<file path="src/rtl/hmem_arb.sv">
// Hart memory arbiter: shares one external bus between I-cache refills,
// D-cache refill/writeback bursts and locked AMO sequences.
module hmem_arb #(
   parameter int ADDR_W = 64,
   parameter int DATA_W = 64,
   parameter int BEATS  = 4
) (
   input  logic              clk,
   input  logic              rst_n,
   input  logic              i_req,
   input  logic [ADDR_W-1:0] i_addr,
   input  logic              d_req,
   input  logic              d_we,
   input  logic [ADDR_W-1:0] d_addr,
   input  logic [DATA_W-1:0] d_wdata,
   output logic              d_wnext,
   input  logic              amo_req,
   input  logic              a_we,
   input  logic [ADDR_W-1:0] a_addr,
   input  logic [DATA_W-1:0] a_wdata,
   output logic              amo_ack,
   output logic              b_req,
   output logic              b_we,
   output logic [ADDR_W-1:0] b_addr,
   output logic [DATA_W-1:0] b_wdata,
   output logic              b_lock,
   input  logic              b_ack,
   output logic              b_rd_i,
   output logic              b_rd_d
);

   localparam int BEAT_W  = $clog2(BEATS);
   localparam int STEP_SH = $clog2(DATA_W / 8);
   localparam int OFF_W   = $clog2(BEATS * DATA_W / 8);
   localparam logic [ADDR_W-1:0] LINE_MASK = {ADDR_W{1'b1}} << OFF_W;

   localparam logic [1:0] IDLE  = 2'd0;
   localparam logic [1:0] GNT_I = 2'd1;
   localparam logic [1:0] GNT_D = 2'd2;
   localparam logic [1:0] GNT_A = 2'd3;

   localparam logic RR_I = 1'b0;
   localparam logic RR_D = 1'b1;

   logic [1:0]        state;
   logic              rr_last;
   logic [BEAT_W-1:0] beat;
   logic              we_q;
   logic [ADDR_W-1:0] base;
   logic              pick_d;
   logic              pick_i;
   logic              last_beat;
   logic              in_cache;
   logic              in_amo;

   // On a tie, D wins unless D was the cache served last.
   assign pick_d    = d_req & (~i_req | (rr_last == RR_I));
   assign pick_i    = i_req & ~pick_d;
   assign last_beat = (beat == BEAT_W'(BEATS - 1));

   always_ff @(posedge clk or negedge rst_n) begin
      if (!rst_n) begin
         state   <= IDLE;
         rr_last <= RR_I;
         beat    <= '0;
         we_q    <= 1'b0;
      end else begin
         case (state)
            IDLE: begin
               if (amo_req) begin
                  state <= GNT_A;
               end else if (pick_d) begin
                  state   <= GNT_D;
                  rr_last <= RR_D;
                  beat    <= '0;
                  we_q    <= d_we;
               end else if (pick_i) begin
                  state   <= GNT_I;
                  rr_last <= RR_I;
                  beat    <= '0;
                  we_q    <= 1'b0;
               end
            end
            GNT_I, GNT_D: begin
               if (b_ack) begin
                  if (last_beat) begin
                     beat  <= '0;
                     state <= IDLE;
                  end else begin
                     beat <= beat + 1'b1;
                  end
               end
            end
            GNT_A: begin
               if (!amo_req) state <= IDLE;
            end
            default: state <= IDLE;
         endcase
      end
   end

   // Line base is datapath only; every use is qualified by the granted state.
   always_ff @(posedge clk) begin
      if (state == IDLE && !amo_req) begin
         if (pick_d)      base <= d_addr & LINE_MASK;
         else if (pick_i) base <= i_addr & LINE_MASK;
      end
   end

   assign in_cache = (state == GNT_I) || (state == GNT_D);
   assign in_amo   = (state == GNT_A);

   always_comb begin
      b_req   = in_cache | (in_amo & amo_req);
      b_lock  = in_amo;
      b_we    = 1'b0;
      b_addr  = '0;
      b_wdata = '0;
      if (in_cache) begin
         b_we    = we_q;
         b_addr  = base + (ADDR_W'(beat) << STEP_SH);
         b_wdata = d_wdata;
      end else if (in_amo) begin
         b_we    = a_we;
         b_addr  = a_addr;
         b_wdata = a_wdata;
      end
   end

   // Strobes follow b_ack directly; an ack with b_req low is ignored.
   assign b_rd_i  = (state == GNT_I) & b_ack;
   assign b_rd_d  = (state == GNT_D) & ~we_q & b_ack;
   assign d_wnext = (state == GNT_D) & we_q & b_ack;
   assign amo_ack = in_amo & amo_req & b_ack;

endmodule

</file>
<file path="config.mk">
export PLATFORM = ihp-sg13g2
export DESIGN_NAME = hmem_arb
export DESIGN_NICKNAME = d
export VERILOG_FILES = /design/src/rtl/hmem_arb.sv
export SDC_FILE = /design/constraint.sdc
export NUM_CORES = 1
export LEC_CHECK = 0
export BUFFER_PORTS_ARGS = -buffer_cell sg13g2_buf_4
export CAP_MARGIN = 20
export CORE_MARGIN = 24
export CORE_UTILIZATION = 45
export CTS_CLUSTER_SIZE = 5
export DETAILED_ROUTE_END_ITERATION = 12
export GPL_ROUTABILITY_DRIVEN = 1
export HOLD_SLACK_MARGIN = 0.03
export PLACE_DENSITY_LB_ADDON = 0.15
export SLEW_MARGIN = 20
export SYNTH_ARGS = -nofsm -noshare
export SYNTH_HDL_FRONTEND = slang
export SYNTH_SLANG_ARGS = --single-unit
export TNS_END_PERCENT = 5
</file>
<file path="constraint.sdc">
create_clock -name clk -period 1.3 [get_ports clk]
set_input_delay 0.26 -clock clk [delete_from_list [all_inputs] [get_ports clk]]
set_output_delay 0.26 -clock clk [all_outputs]
set_load 0.01 [all_outputs]
</file>
== Word level (Yosys, flattened, before mapping) ==
Cells that the tools add are included.

* Input port bits: 328
* Flip-flop bits (word level): 65

* Bitwise gates (word level): 16
* Mux-type cells: 24
* Reductions and logical operators: 11
* Equal/unequal tests: 10
* Add/subtract/negate cells: 2

{| class="wikitable"
|+ Operators with widths
! operator !! count
|-
| $mux 64 || 6
|-
| $add 64x5->64 || 1
|-
| $mux 2 || 11
|-
| $and 1x1->1 || 9
|-
| $ne 2x2->1 const B || 4
|-
| $reduce_and 4->1 || 2
|-
| $eq 2x2->1 const B || 3
|-
| $pmux 2 s3 || 1
|-
| $mux 1 || 5
|-
| $not 1->1 || 5
|-
| $ne 4x4->1 const B || 1
|-
| $pmux 2 s2 || 1
|-
| $reduce_bool 2->1 || 2
|-
| $ne 3x3->1 const B || 1
|-
| $reduce_and 3->1 || 1
|-
| $add 2x1->2 const B || 1
|-
| $eq 2x1->1 const B || 1
|-
| $logic_not 2->1 || 1
|-
| $or 1x1->1 || 2
|-
| $reduce_and 2->1 || 1
|-
| $reduce_or 2->1 || 1
|-
| $logic_and 1x1->1 || 1
|-
| $logic_not 1->1 || 1
|-
| $logic_or 1x1->1 || 1
|}

== Logic depth before layout (Yosys ltp) ==
Gate-level depths: netlist of the first run.

* Depth after elaboration: 9
* Depth in mapped cells: 7

== Worst setup path after synthesis of the first run ==
No wires, ideal clock.

* Kind: register to output
* Start point: register state[0]
* End point: output port b_addr[33]
* Buffers on the path: 3
* Data required time: 1.040 ns
* Path slack: 0.224 ns
* Data arrival time: 0.816 ns
* Cell stages (with the launch flop): 7
* Path through: dfrbpq_1 -> buf_8 -> buf_2 -> buf_2 -> mux2_1 -> a22oi_1 -> inv_1

* Longest elaborated chain between the ends: 3
* Elaborated cells on any way between the ends: 6

{| class="wikitable"
|+ Ends and longest elaborated chain
! what !! RTL line !! RTL
|-
| from (decl) || 45 || <nowiki>logic [1:0] state;</nowiki>
|-
| from (signal assigned) || 63 || <nowiki>state <= IDLE;</nowiki>
|-
| from (signal assigned) || 71 || <nowiki>state <= GNT_A;</nowiki>
|-
| from (signal assigned) || 73 || <nowiki>state <= GNT_D;</nowiki>
|-
| $eq 2x2->1 (tied with other cells) || 111 || <nowiki>assign in_amo = (state == GNT_A);</nowiki>
|-
| $mux 64 / $logic_or 1x1->1 (equally long branches) || 123, 110 ||
|-
| $mux 64 * || 119 || <nowiki>if (in_cache) begin</nowiki>
|-
| to (decl) || 24 || <nowiki>output logic [ADDR_W-1:0] b_addr,</nowiki>
|}

Every way passes the cells marked *; elsewhere a longest branch is shown, timed or not.

== Final worst setup path of the first run ==
* Start point: register state[0]
* End point: output port b_wdata[37]

* Longest elaborated chain between the ends: 3
* Elaborated cells on any way between the ends: 6

{| class="wikitable"
|+ Ends and longest elaborated chain
! what !! RTL line !! RTL
|-
| $eq 2x2->1 (tied with other cells) || 111 ||
|-
| $mux 64 / $logic_or 1x1->1 (equally long branches) || 123, 110 ||
|-
| $mux 64 * || 119 ||
|-
| to (decl) || 25 || <nowiki>output logic [DATA_W-1:0] b_wdata,</nowiki>
|}

Marked as above.

==> impl_metrics.csv, run 1 <==
group,metric,value,unit
run_status,violations,"fanout limit, setup timing",
detailed_routing,wl,41.85,mm
grt,grtUsagemetal4,0.4534,%
critical_path,endpoint_kind,"output port",
critical_path,worstPathArrival,1210,ps
synth,syn_inst,676,
critical_path,rr_startpoint,"state[0]",
synth,syn_avg_cell_area,16.18,µm²
hold_path,hold_end,"we_q",
grt,gr-total-overflow,0,
floorplan,io-pin-count,463,
critical_path,reg2regPathDepth,7,
synth,ys_seq_elements,65,
detailed_routing,final_antenna_net_count,0,
grt,antenna_found_initial,0,
synth,synth_commonest_cells,"241 x mux2_1, 132 x inv_1, 128 x a22oi_1",
sta,fin_crit,1469,ps
grt,grt_use_metal2,29.81,%
sta,relSlewSlack,92.67,%
detailed_routing,vias,6774,
placement,port_buffers,452,
pwr,power_density,920.6,nW/µm²
pwr,worst_ir_drop_vdd,13.62,mV
grt,busiest_layer,"Metal2",
clock_tree,cts_inserted_buffers,17,
grt,grt_max_degree,17,
sta,rsz0062_at_grt,"true",
sta,slew_viol_final,0,
final_layout,fin_nets,1583,
sta,skew,2.480,ps
final_layout,drive_gt1_share,44.72,%
sta,setup_viol,130,
final_layout,final_cells,1268,
hold_path,hold_path_depth,3,
floorplan,die_y,203.9,µm
synth,yosysUniqueCellTypes,25,
clock_tree,cts_root_buf,"buf_8",
run_status,outcome,"complete, but fails checks",
critical_path,start_kind,"flip-flop",
placement,placed_cells,1233,
synth,netlist_area,10940,µm²
pwr,power.total,18190,µW
synth,ys_seq_area_share,29.13,%
clock_tree,ctsHtreeMaxLevel,4,
placement,hpwlAfterDp,36.64,mm
grt,grt_pass1_wl,58.13,mm
sta,worst_slew_pin_slew,183.8,ps
critical_path,critPathMaxFanout,8,
detailed_routing,route.detailed.drc,0,
pwr,power.leakage,0.4752,µW
sta,max_freq,680.9,MHz
detailed_routing,drtIter0Drc,337,
floorplan,initial_core_util,46.50,%
critical_path,required,1040,ps
detailed_routing,viasPerCell,5.342,
detailed_routing,post_drt_wl_per_cell,33.00,µm
detailed_routing,drtPass1Iterations,5,
sta,hold_slack,138.8,ps
sta,worst_slack,-168.7,ps
synth,synth_top_area_share,40.00,%
sta,tns,-13900,ps
sta,finalHoldViolations,0,
synth,synth_flop_cell,"dfrbpq_1",
critical_path,reg2reg_setup_slack,80,ps
grt,metal3_usage,22.06,%
placement,gp_congestion,0.6922,
run,max_cap_violations,0,
clock_tree,cts_sinks,65,
final_layout,syn2layout_area_growth,80.74,%
synth,synth_most_common_cell,"mux2_1",
clock_tree,path_clk_slew,30,ps
critical_path,r2r-end,"base[33]",
critical_path,critPathKind,"reg2out",
floorplan,coreArea,23510,µm²
grt,grt_use_total,12.88,%
grt,grt_pass1_vias,7069,
floorplan,die_w,203.9,µm
clock_tree,clock_latency,290,ps
floorplan,num_tap_cells,0,
floorplan,die_area,41570,µm²
clock_tree,cts_tree,"done",
synth,synth_top_cell_by_area,"mux2_1",
synth,ys_warn_count,1,
floorplan,fp-row-count,40,
final_layout,diodes,0,
hold_path,hp-class,"in2reg",
synth,ys_top_cells_by_area,"mux2_1 40%, dfrbpq_1 29%, a22oi_1 13%",
sta,fanout_violations,1,
sta,fin_crit_sh,113.0,%
clock_tree,clockBufferDepth,2,
hold_path,hold_start,"d_we",
## flip-flops by register name, summed over array words and instances, names as in the netlist
register / flops
state: 2
beat: 2
we_q: 1
rr_last: 1
base: 59
## timing repair
action	in CTS	in global routing
hold buffers	0	0
setup buffers	2	1
pin swaps	7	18
gates resized for setup	73	34
setup endpoints to repair	135	159
endpoints found under the hold margin	0	0
## critical path: stages (launching register included)
cell and delay, ps:
dfrbpq_2 220, nor2b_2 160, buf_8 120, buf_8 80, buf_4 90, a22oi_1 90, inv_1 80, buf_8 80
## worst max path at each step
stage,slack [ps],endpoint,depth (start not counted),startpoint
after CTS,-170,b_wdata[27],7,state[0]
after global routing,-250,b_wdata[37],7,state[0]
after global placement,2,b_wdata[7],6,state[0]
after floorplan,220,b_addr[33],6,state[0]
after detailed placement,-20,b_wdata[5],6,state[0]
final,-170,b_wdata[37],7,state[0]
## layout make-up
class,instances,area (µm²)
repair buffers,564,8370
multi-input cells,416,6227
fillers,870,3750
flip-flops and latches,65,3188
clock buffers,17,749.3
inverters,132,720.3
tie cells,59,428.2
clock inverters,15,81.65
## power by group
| part | internal [µW] | switching [µW] |
|---|---|---|
| clock network | 1870 | 770 |
| logic | 6580 | 4370 |
| registers | 4080 | 523 |
## logic make-up after synthesis
family,count (synthesis),synth area share [%]
other,1,0.06640
AOI/OAI and AO/OA,143,14.16
DFF,65,29.13
and+or+nand+nor,32,2.573
buffers and inverters,194,14.06
muxes,241,40.00
## per-layer routing
layer / vias to the layer above / wire length, µm / part of all wire, %
Metal2: 3087 / 20360 / 49
Metal1: 3559 / - / -
Metal4: 2 / 1212 / 2.9
Metal3: 126 / 20230 / 48
Metal5: - / 51 / 0.12
## per-stage QoR
step           setup WS, ps  area (µm²)  utilization (%)
3_5_place_dp         -16.89       18240            77.55
2_1_floorplan         223.5       11360                -
4_1_cts              -166.4       19520            83.01
6_report             -168.7       19760            84.05
3_3_place_gp          2.092       18240            77.55
5_1_grt              -245.7       19760            84.05
## cells in the final DEF, fill, tap and decap left out, types with 19 or more instances in the layout
master,n
a22oi_1,128
buf_1,25
buf_16,19
buf_2,25
buf_4,466
buf_8,46
dfrbpq_1,63
inv_1,146
mux2_1,241
tiehi,59
Note: power is estimated with default switching activity, not from simulation.
==> run 2, diff against run 1 <==
--- a/config.mk
+++ b/config.mk
@@ -6,14 +6,13 @@
 export NUM_CORES = 1
 export LEC_CHECK = 0
 export BUFFER_PORTS_ARGS = -buffer_cell sg13g2_buf_4
-export CAP_MARGIN = 20
+export CAP_MARGIN = 0
 export CORE_MARGIN = 24
 export CORE_UTILIZATION = 45
-export CTS_CLUSTER_SIZE = 5
 export DETAILED_ROUTE_END_ITERATION = 12
 export GPL_ROUTABILITY_DRIVEN = 1
 export HOLD_SLACK_MARGIN = 0.03
-export PLACE_DENSITY_LB_ADDON = 0.15
+export PLACE_DENSITY = 0.83
 export SLEW_MARGIN = 20
 export SYNTH_ARGS = -nofsm -noshare
 export SYNTH_HDL_FRONTEND = slang
==> run 2 against run 1 <==
Net effect: the run still ends with fanout limit, setup timing unresolved; cell area increased by 2.6%; critical endpoint is now b_addr[42]; fmax increased by 0.95%; sequential power is 0.9% higher; clock skew hardly changed.
==> impl_metrics.csv, run 2 (synthesis gave the netlist of run 1 again) <==
group,metric,value,unit
run_status,outcome,"complete, but fails checks",
run_status,violations,"fanout limit, setup timing",
final_layout,diodes,0,
detailed_routing,drtPass1Iterations,4,
placement,place_area,18250,µm²
final_layout,fin_nets,1584,
critical_path,critPathMaxFanout,8,
detailed_routing,drtIter0Drc,409,
sta,fin_crit,1455,ps
pwr,worst_ir_drop_vdd,20.35,mV
final_layout,layout_commonest_cell,"buf_4",
detailed_routing,route.metal4.wl,1.158,mm
floorplan,io-pin-count,463,
critical_path,required,1040,ps
sta,skew,2.124,ps
final_layout,syn2layout_area_growth,85.48,%
critical_path,endpoint_kind,"output port",
pwr,p_int,13080,µW
sta,slew_viol_final,0,
sta,finalHoldViolations,0,
floorplan,initial_core_util,46.50,%
final_layout,max_flop_register,"base",
clock_tree,clock_latency,290,ps
detailed_routing,final_antenna_net_count,0,
final_layout,stdcell_area,20280,µm²
placement,gp_congestion,0.6561,
floorplan,num_tap_cells,0,
clock_tree,cts_sinks,65,
clock_tree,clockBufferDepth,2,
placement,port_buffers,452,
detailed_routing,route.detailed.drc,0,
critical_path,start_kind,"flip-flop",
floorplan,die_w,203.9,µm
pwr,clkPwrFrac,13.9,%
sta,max_freq,687.4,MHz
floorplan,die_y,203.9,µm
final_layout,largest_reg_flops,59,
clock_tree,ctsHtreeMaxLevel,4,
final_layout,mostFrequentLayoutCells,"447 x buf_4, 241 x mux2_1, 144 x inv_1",
sta,fanout_violations,1,
grt,grt_use_total,13.03,%
placement,hpwlAfterDp,36.18,mm
grt,grt_pass1_wl,59.27,mm
sta,worst_slew_pin_slew,199.1,ps
final_layout,fillers,768,
floorplan,die_area,41570,µm²
pwr,power_switching_share,31.12,%
pwr,power_density,936.7,nW/µm²
detailed_routing,viasPerCell,5.547,
critical_path,worstPathArrival,1190,ps
detailed_routing,post_drt_wl_per_cell,33.83,µm
clock_tree,cts_tree,"done",
floorplan,fp-row-count,40,
floorplan,coreArea,23510,µm²
detailed_routing,wl,42.93,mm
pwr,comb_power_share,61.7,%
detailed_routing,wl_metal2,21.65,mm
grt,antenna_found_initial,0,
sta,relSlewSlack,92.06,%
detailed_routing,wl_metal3,20.11,mm
sta,setup_viol,133,
clock_tree,path_clk_slew,30,ps
final_layout,drive_gt1_share,45.23,%
clock_tree,cts_inserted_buffers,17,
final_layout,reg_top3,"base (59), beat (2), state (2)",
hold_path,hp-class,"in2reg",
pwr,sequentialPowerShare,24.5,%
critical_path,critPathKind,"reg2out",
clock_tree,cts_root_buf,"buf_8",
grt,gr-total-overflow,0,
run,max_cap_violations,0,
pwr,power.net_switching,5913,µW
placement,place_ws,-80.22,ps
sta,worst_slack,-154.9,ps
grt,grt_pass1_vias,7074,
detailed_routing,vias,7039,
pwr,power.total,19000,µW
sta,fin_crit_sh,111.9,%
pwr,power.leakage,0.4764,µW
sta,rsz0062_at_grt,"true",
grt,grt_max_degree,17,
[run 2: cell count changes in the layout (fill, tap and decap cells not counted), moves of 2 or more]
cell | previous run | this run
buf_2 | 25 | 22
inv_2 | 1 | 3
buf_4 | 466 | 447
buf_1 | 25 | 20
inv_1 | 146 | 144
buf_16 | 19 | 28
buf_8 | 46 | 65
[run 2: power by group through the flow]
| stage | logic [µW] | clock network, µW | registers, µW |
|---|---|---|---|
| 2_1_floorplan | 5360 | 0 | 4410 |
| 3_3_place_gp | 9820 | 0 | 4580 |
| 3_5_place_dp | 9960 | 0 | 4620 |
| 5_1_grt | 12400 | 2750 | 4740 |
| 4_1_cts | 11200 | 2660 | 4610 |
| 6_report | 11700 | 2630 | 4650 |
[run 2: worst paths after layout]
check | start | endpoint | slack (ps) | cells after the start
setup / recovery | state[0] | b_addr[42] | -150 | 7
hold / removal | d_we | we_q | 140 | 3
setup reg to reg | state[0] | base[54] | -10 | 7
hold reg to reg | rr_last | rr_last | 310 | 2
max in group asynchronous | rst_n | state[0] | 1100 | 1
min in group asynchronous | rst_n | we_q | 180 | 1
[run 2: worst max-delay path, cell delays in order, from the launching register on]
cell	delay [ps]
dfrbpq_2	210
buf_8	100
buf_16	90
buf_8	80
mux2_1	170
a22oi_1	120
inv_1	60
buf_4	90
[run 2: metal layers]
layer	vias up	part of all wire [%]	global-route usage [%]
Metal5	-	0.016	0.07513
Metal4	2	2.7	0.01055
Metal3	207	47	21.52
Metal2	3268	50	31.53
Metal1	3562	-	-
[run 2: cell type report]
| class | instances | area [µm²] | area share (%) |
|---|---|---|---|
| inverters | 132 | 723.9 | 3.569 |
| multi-input cells | 416 | 6227 | 30.70 |
| clock inverters | 15 | 81.65 | 0.4025 |
| repair buffers | 565 | 8887 | 43.81 |
| flip-flops and latches | 65 | 3186 | 15.71 |
| tie cells | 59 | 428.2 | 2.111 |
| clock buffers | 17 | 749.3 | 3.694 |
[run 2: metrics by stage]
stage	utilization, %	hold WS (ps)	std cells	TNS (ps)
global route	86.26	137.3	1269	-24600
CTS	85.37	124.6	1268	-14010
global placement	77.58	296.6	1231	0
floorplan	-	283.5	734	0
finish	86.26	144.0	1269	-12060
detailed placement	77.62	307.1	1232	-540.2
[run 2: what timing repair did]
item,CTS,global route
pin swaps,33,27
hold buffers,0,0
setup endpoints to repair,134,155
gates resized for setup,128,23
setup buffers,4,1
==> run 3, diff against run 2 <==
==> constraint.sdc (replaced) <==
create_clock -name clk -period 1.5 [get_ports clk]
set_input_delay 0.3 -clock clk [delete_from_list [all_inputs] [get_ports clk]]
set_output_delay 0.3 -clock clk [all_outputs]
set_load 0.01 [all_outputs]
==> run 3 against run 2 <==
Net effect: the run still ends with fanout limit, setup timing unresolved; register-to-register slack better by 30 ps; clock-buffer cell count is the same; via count decreased by 3.6%; critical path type unchanged.
==> impl_metrics.csv, run 3 (synthesis gave the netlist of run 1 again) <==
group,metric,value,unit
sta,fanout_violations,1,
grt,grt_use_total,12.48,%
final_layout,fin_nets,1582,
pwr,power.leakage,0.4797,µW
critical_path,worstPathArrival,1210,ps
final_layout,largest_reg_flops,59,
clock_tree,cts.hold.buffers_added,0,
grt,antenna_found_initial,0,
clock_tree,clockBufferDepth,2,
pwr,worst_ir_drop_vdd,23.69,mV
detailed_routing,final_antenna_net_count,0,
placement,gp_congestion,0.6596,
sta,hold_slack,188.3,ps
sta,finalHoldViolations,0,
grt,grt_pass1_wl,56.54,mm
sta,worst_slack,-7.441,ps
pwr,clkPwrFrac,14.4,%
detailed_routing,post_drt_wl_per_cell,32.12,µm
final_layout,syn2layout_area_growth,80.41,%
clock_tree,cts_sinks,65,
sta,rsz0062_at_grt,"true",
sta,fin_crit_sh,100.5,%
pwr,p_int,10880,µW
critical_path,critPathKind,"reg2out",
floorplan,die_y,203.9,µm
sta,relSlewSlack,92.47,%
detailed_routing,drtPass1Iterations,4,
critical_path,rr_startpoint,"state[0]",
critical_path,required,1200,ps
final_layout,max_flop_register,"base",
detailed_routing,vias,6786,
hold_path,hp-class,"in2reg",
placement,port_buffers,452,
pwr,power.net_switching,4887,µW
floorplan,io-pin-count,463,
sta,max_freq,663.4,MHz
run,max_cap_violations,0,
grt,grt_max_degree,17,
grt,grt_pass1_vias,6893,
hold_path,hold_start,"d_we",
floorplan,initial_core_util,46.50,%
run_status,outcome,"complete, but fails checks",
final_layout,fin_util,83.90,%
clock_tree,cts_root_buf,"buf_8",
hold_path,hold_end,"we_q",
final_layout,mostFrequentLayoutCells,"468 x buf_4, 241 x mux2_1, 146 x inv_1",
sta,slew_viol_final,0,
floorplan,fp-row-count,40,
hold_path,hold_path_depth,3,
critical_path,start_kind,"flip-flop",
critical_path,r2r-end,"base[56]",
pwr,power_density,799.5,nW/µm²
detailed_routing,wl,40.69,mm
sta,fin_crit,1507,ps
critical_path,reg2regPathDepth,9,
critical_path,critPathMaxFanout,8,
detailed_routing,viasPerCell,5.356,
pwr,power_switching_share,30.99,%
final_layout,fillers,858,
sta,worst_slew_pin_slew,188.9,ps
critical_path,endpoint_kind,"output port",
floorplan,die_area,41570,µm²
clock_tree,ctsHtreeMaxLevel,4,
clock_tree,path_clk_slew,30,ps
clock_tree,cts_tree,"done",
floorplan,num_tap_cells,0,
sta,skew,2.436,ps
sta,setup_viol,1,
floorplan,die_w,203.9,µm
grt,gr-total-overflow,0,
final_layout,layout_commonest_cell,"buf_4",
pwr,comb_power_share,60.3,%
placement,hpwlAfterDp,35.82,mm
critical_path,reg2reg_setup_slack,20,ps
detailed_routing,route.detailed.drc,0,
detailed_routing,drtIter0Drc,361,
final_layout,drive_gt1_share,44.28,%
final_layout,diodes,0,
final_layout,reg_top3,"base (59), beat (2), state (2)",
clock_tree,clock_latency,290,ps
pwr,sequentialPowerShare,25.3,%
sta,tns,-7.441,ps
floorplan,coreArea,23510,µm²
run_status,violations,"fanout limit, setup timing",
clock_tree,cts_inserted_buffers,17,
run 3: changes by cell type in the layout (fill, tap and decap cells not counted), sizes merged:
cell  change
buf       -2
run 3: metal layers:
metal	share of wire, %	routed length (µm)	global-route usage (%)	up-vias
Metal3	48	19450	21.09	155
Metal1	-	-	-	3560
Metal4	2.6	1055	0.1582	0
Metal2	50	20190	29.54	3071
Metal5	0	0	0	-
run 3: worst max-delay path by stage:
stage,from,endpoint,slack (ps),cells past startpoint
after floorplan,state[0],b_addr[33],380,6
after global placement,state[0],base[25],170,7
after detailed placement,state[0],b_addr[46],-80,8
after CTS,state[0],b_wdata[2],-6,8
after global routing,state[0],b_wdata[55],-80,8
final,state[0],b_wdata[22],-7,8
run 3: final cells by class:
cell class	count	area [µm²]	area share, %
Timing Repair Buffer	563	8334	42.24
Multi-Input combinational cell	416	6227	31.56
Sequential cell	65	3188	16.16
Clock buffer	17	749.3	3.798
Inverter	132	720.3	3.651
Tie cell	59	428.2	2.171
Clock inverter	15	81.65	0.4139
run 3: power groups by stage:
stage | registers, µW | clock network, µW | logic (µW)
2_1_floorplan | 3820 | 0 | 4650
3_3_place_gp | 3960 | 0 | 8360
3_5_place_dp | 4000 | 0 | 8480
4_1_cts | 4000 | 2300 | 9150
5_1_grt | 4070 | 2370 | 10100
6_report | 3990 | 2270 | 9520
run 3: critical path, cell delays in order (launching register included):
cell and delay (ps):
dfrbpq_2 190, buf_8 80, buf_16 80, buf_8 90, buf_2 90, mux2_1 160, a22oi_1 90, inv_1 60
buf_4 90
run 3: stage by stage:
step                      area, µm²  worst slack (ps)  power (µW)  std cells
final                         19730            -7.441       15770       1267
after global routing          19730            -77.84       16550       1267
after CTS                     19410            -6.326       15450       1264
after detailed placement      18070            -82.42       12480       1230
after global placement        18060             168.4       12320       1229
after floorplan               11360             383.5        8470        734
run 3: timing repair:
item	4_1_cts	5_1_grt
setup buffers	2	3
resized for setup	89	34
pin swaps	7	12
endpoints found under the setup margin	177	128
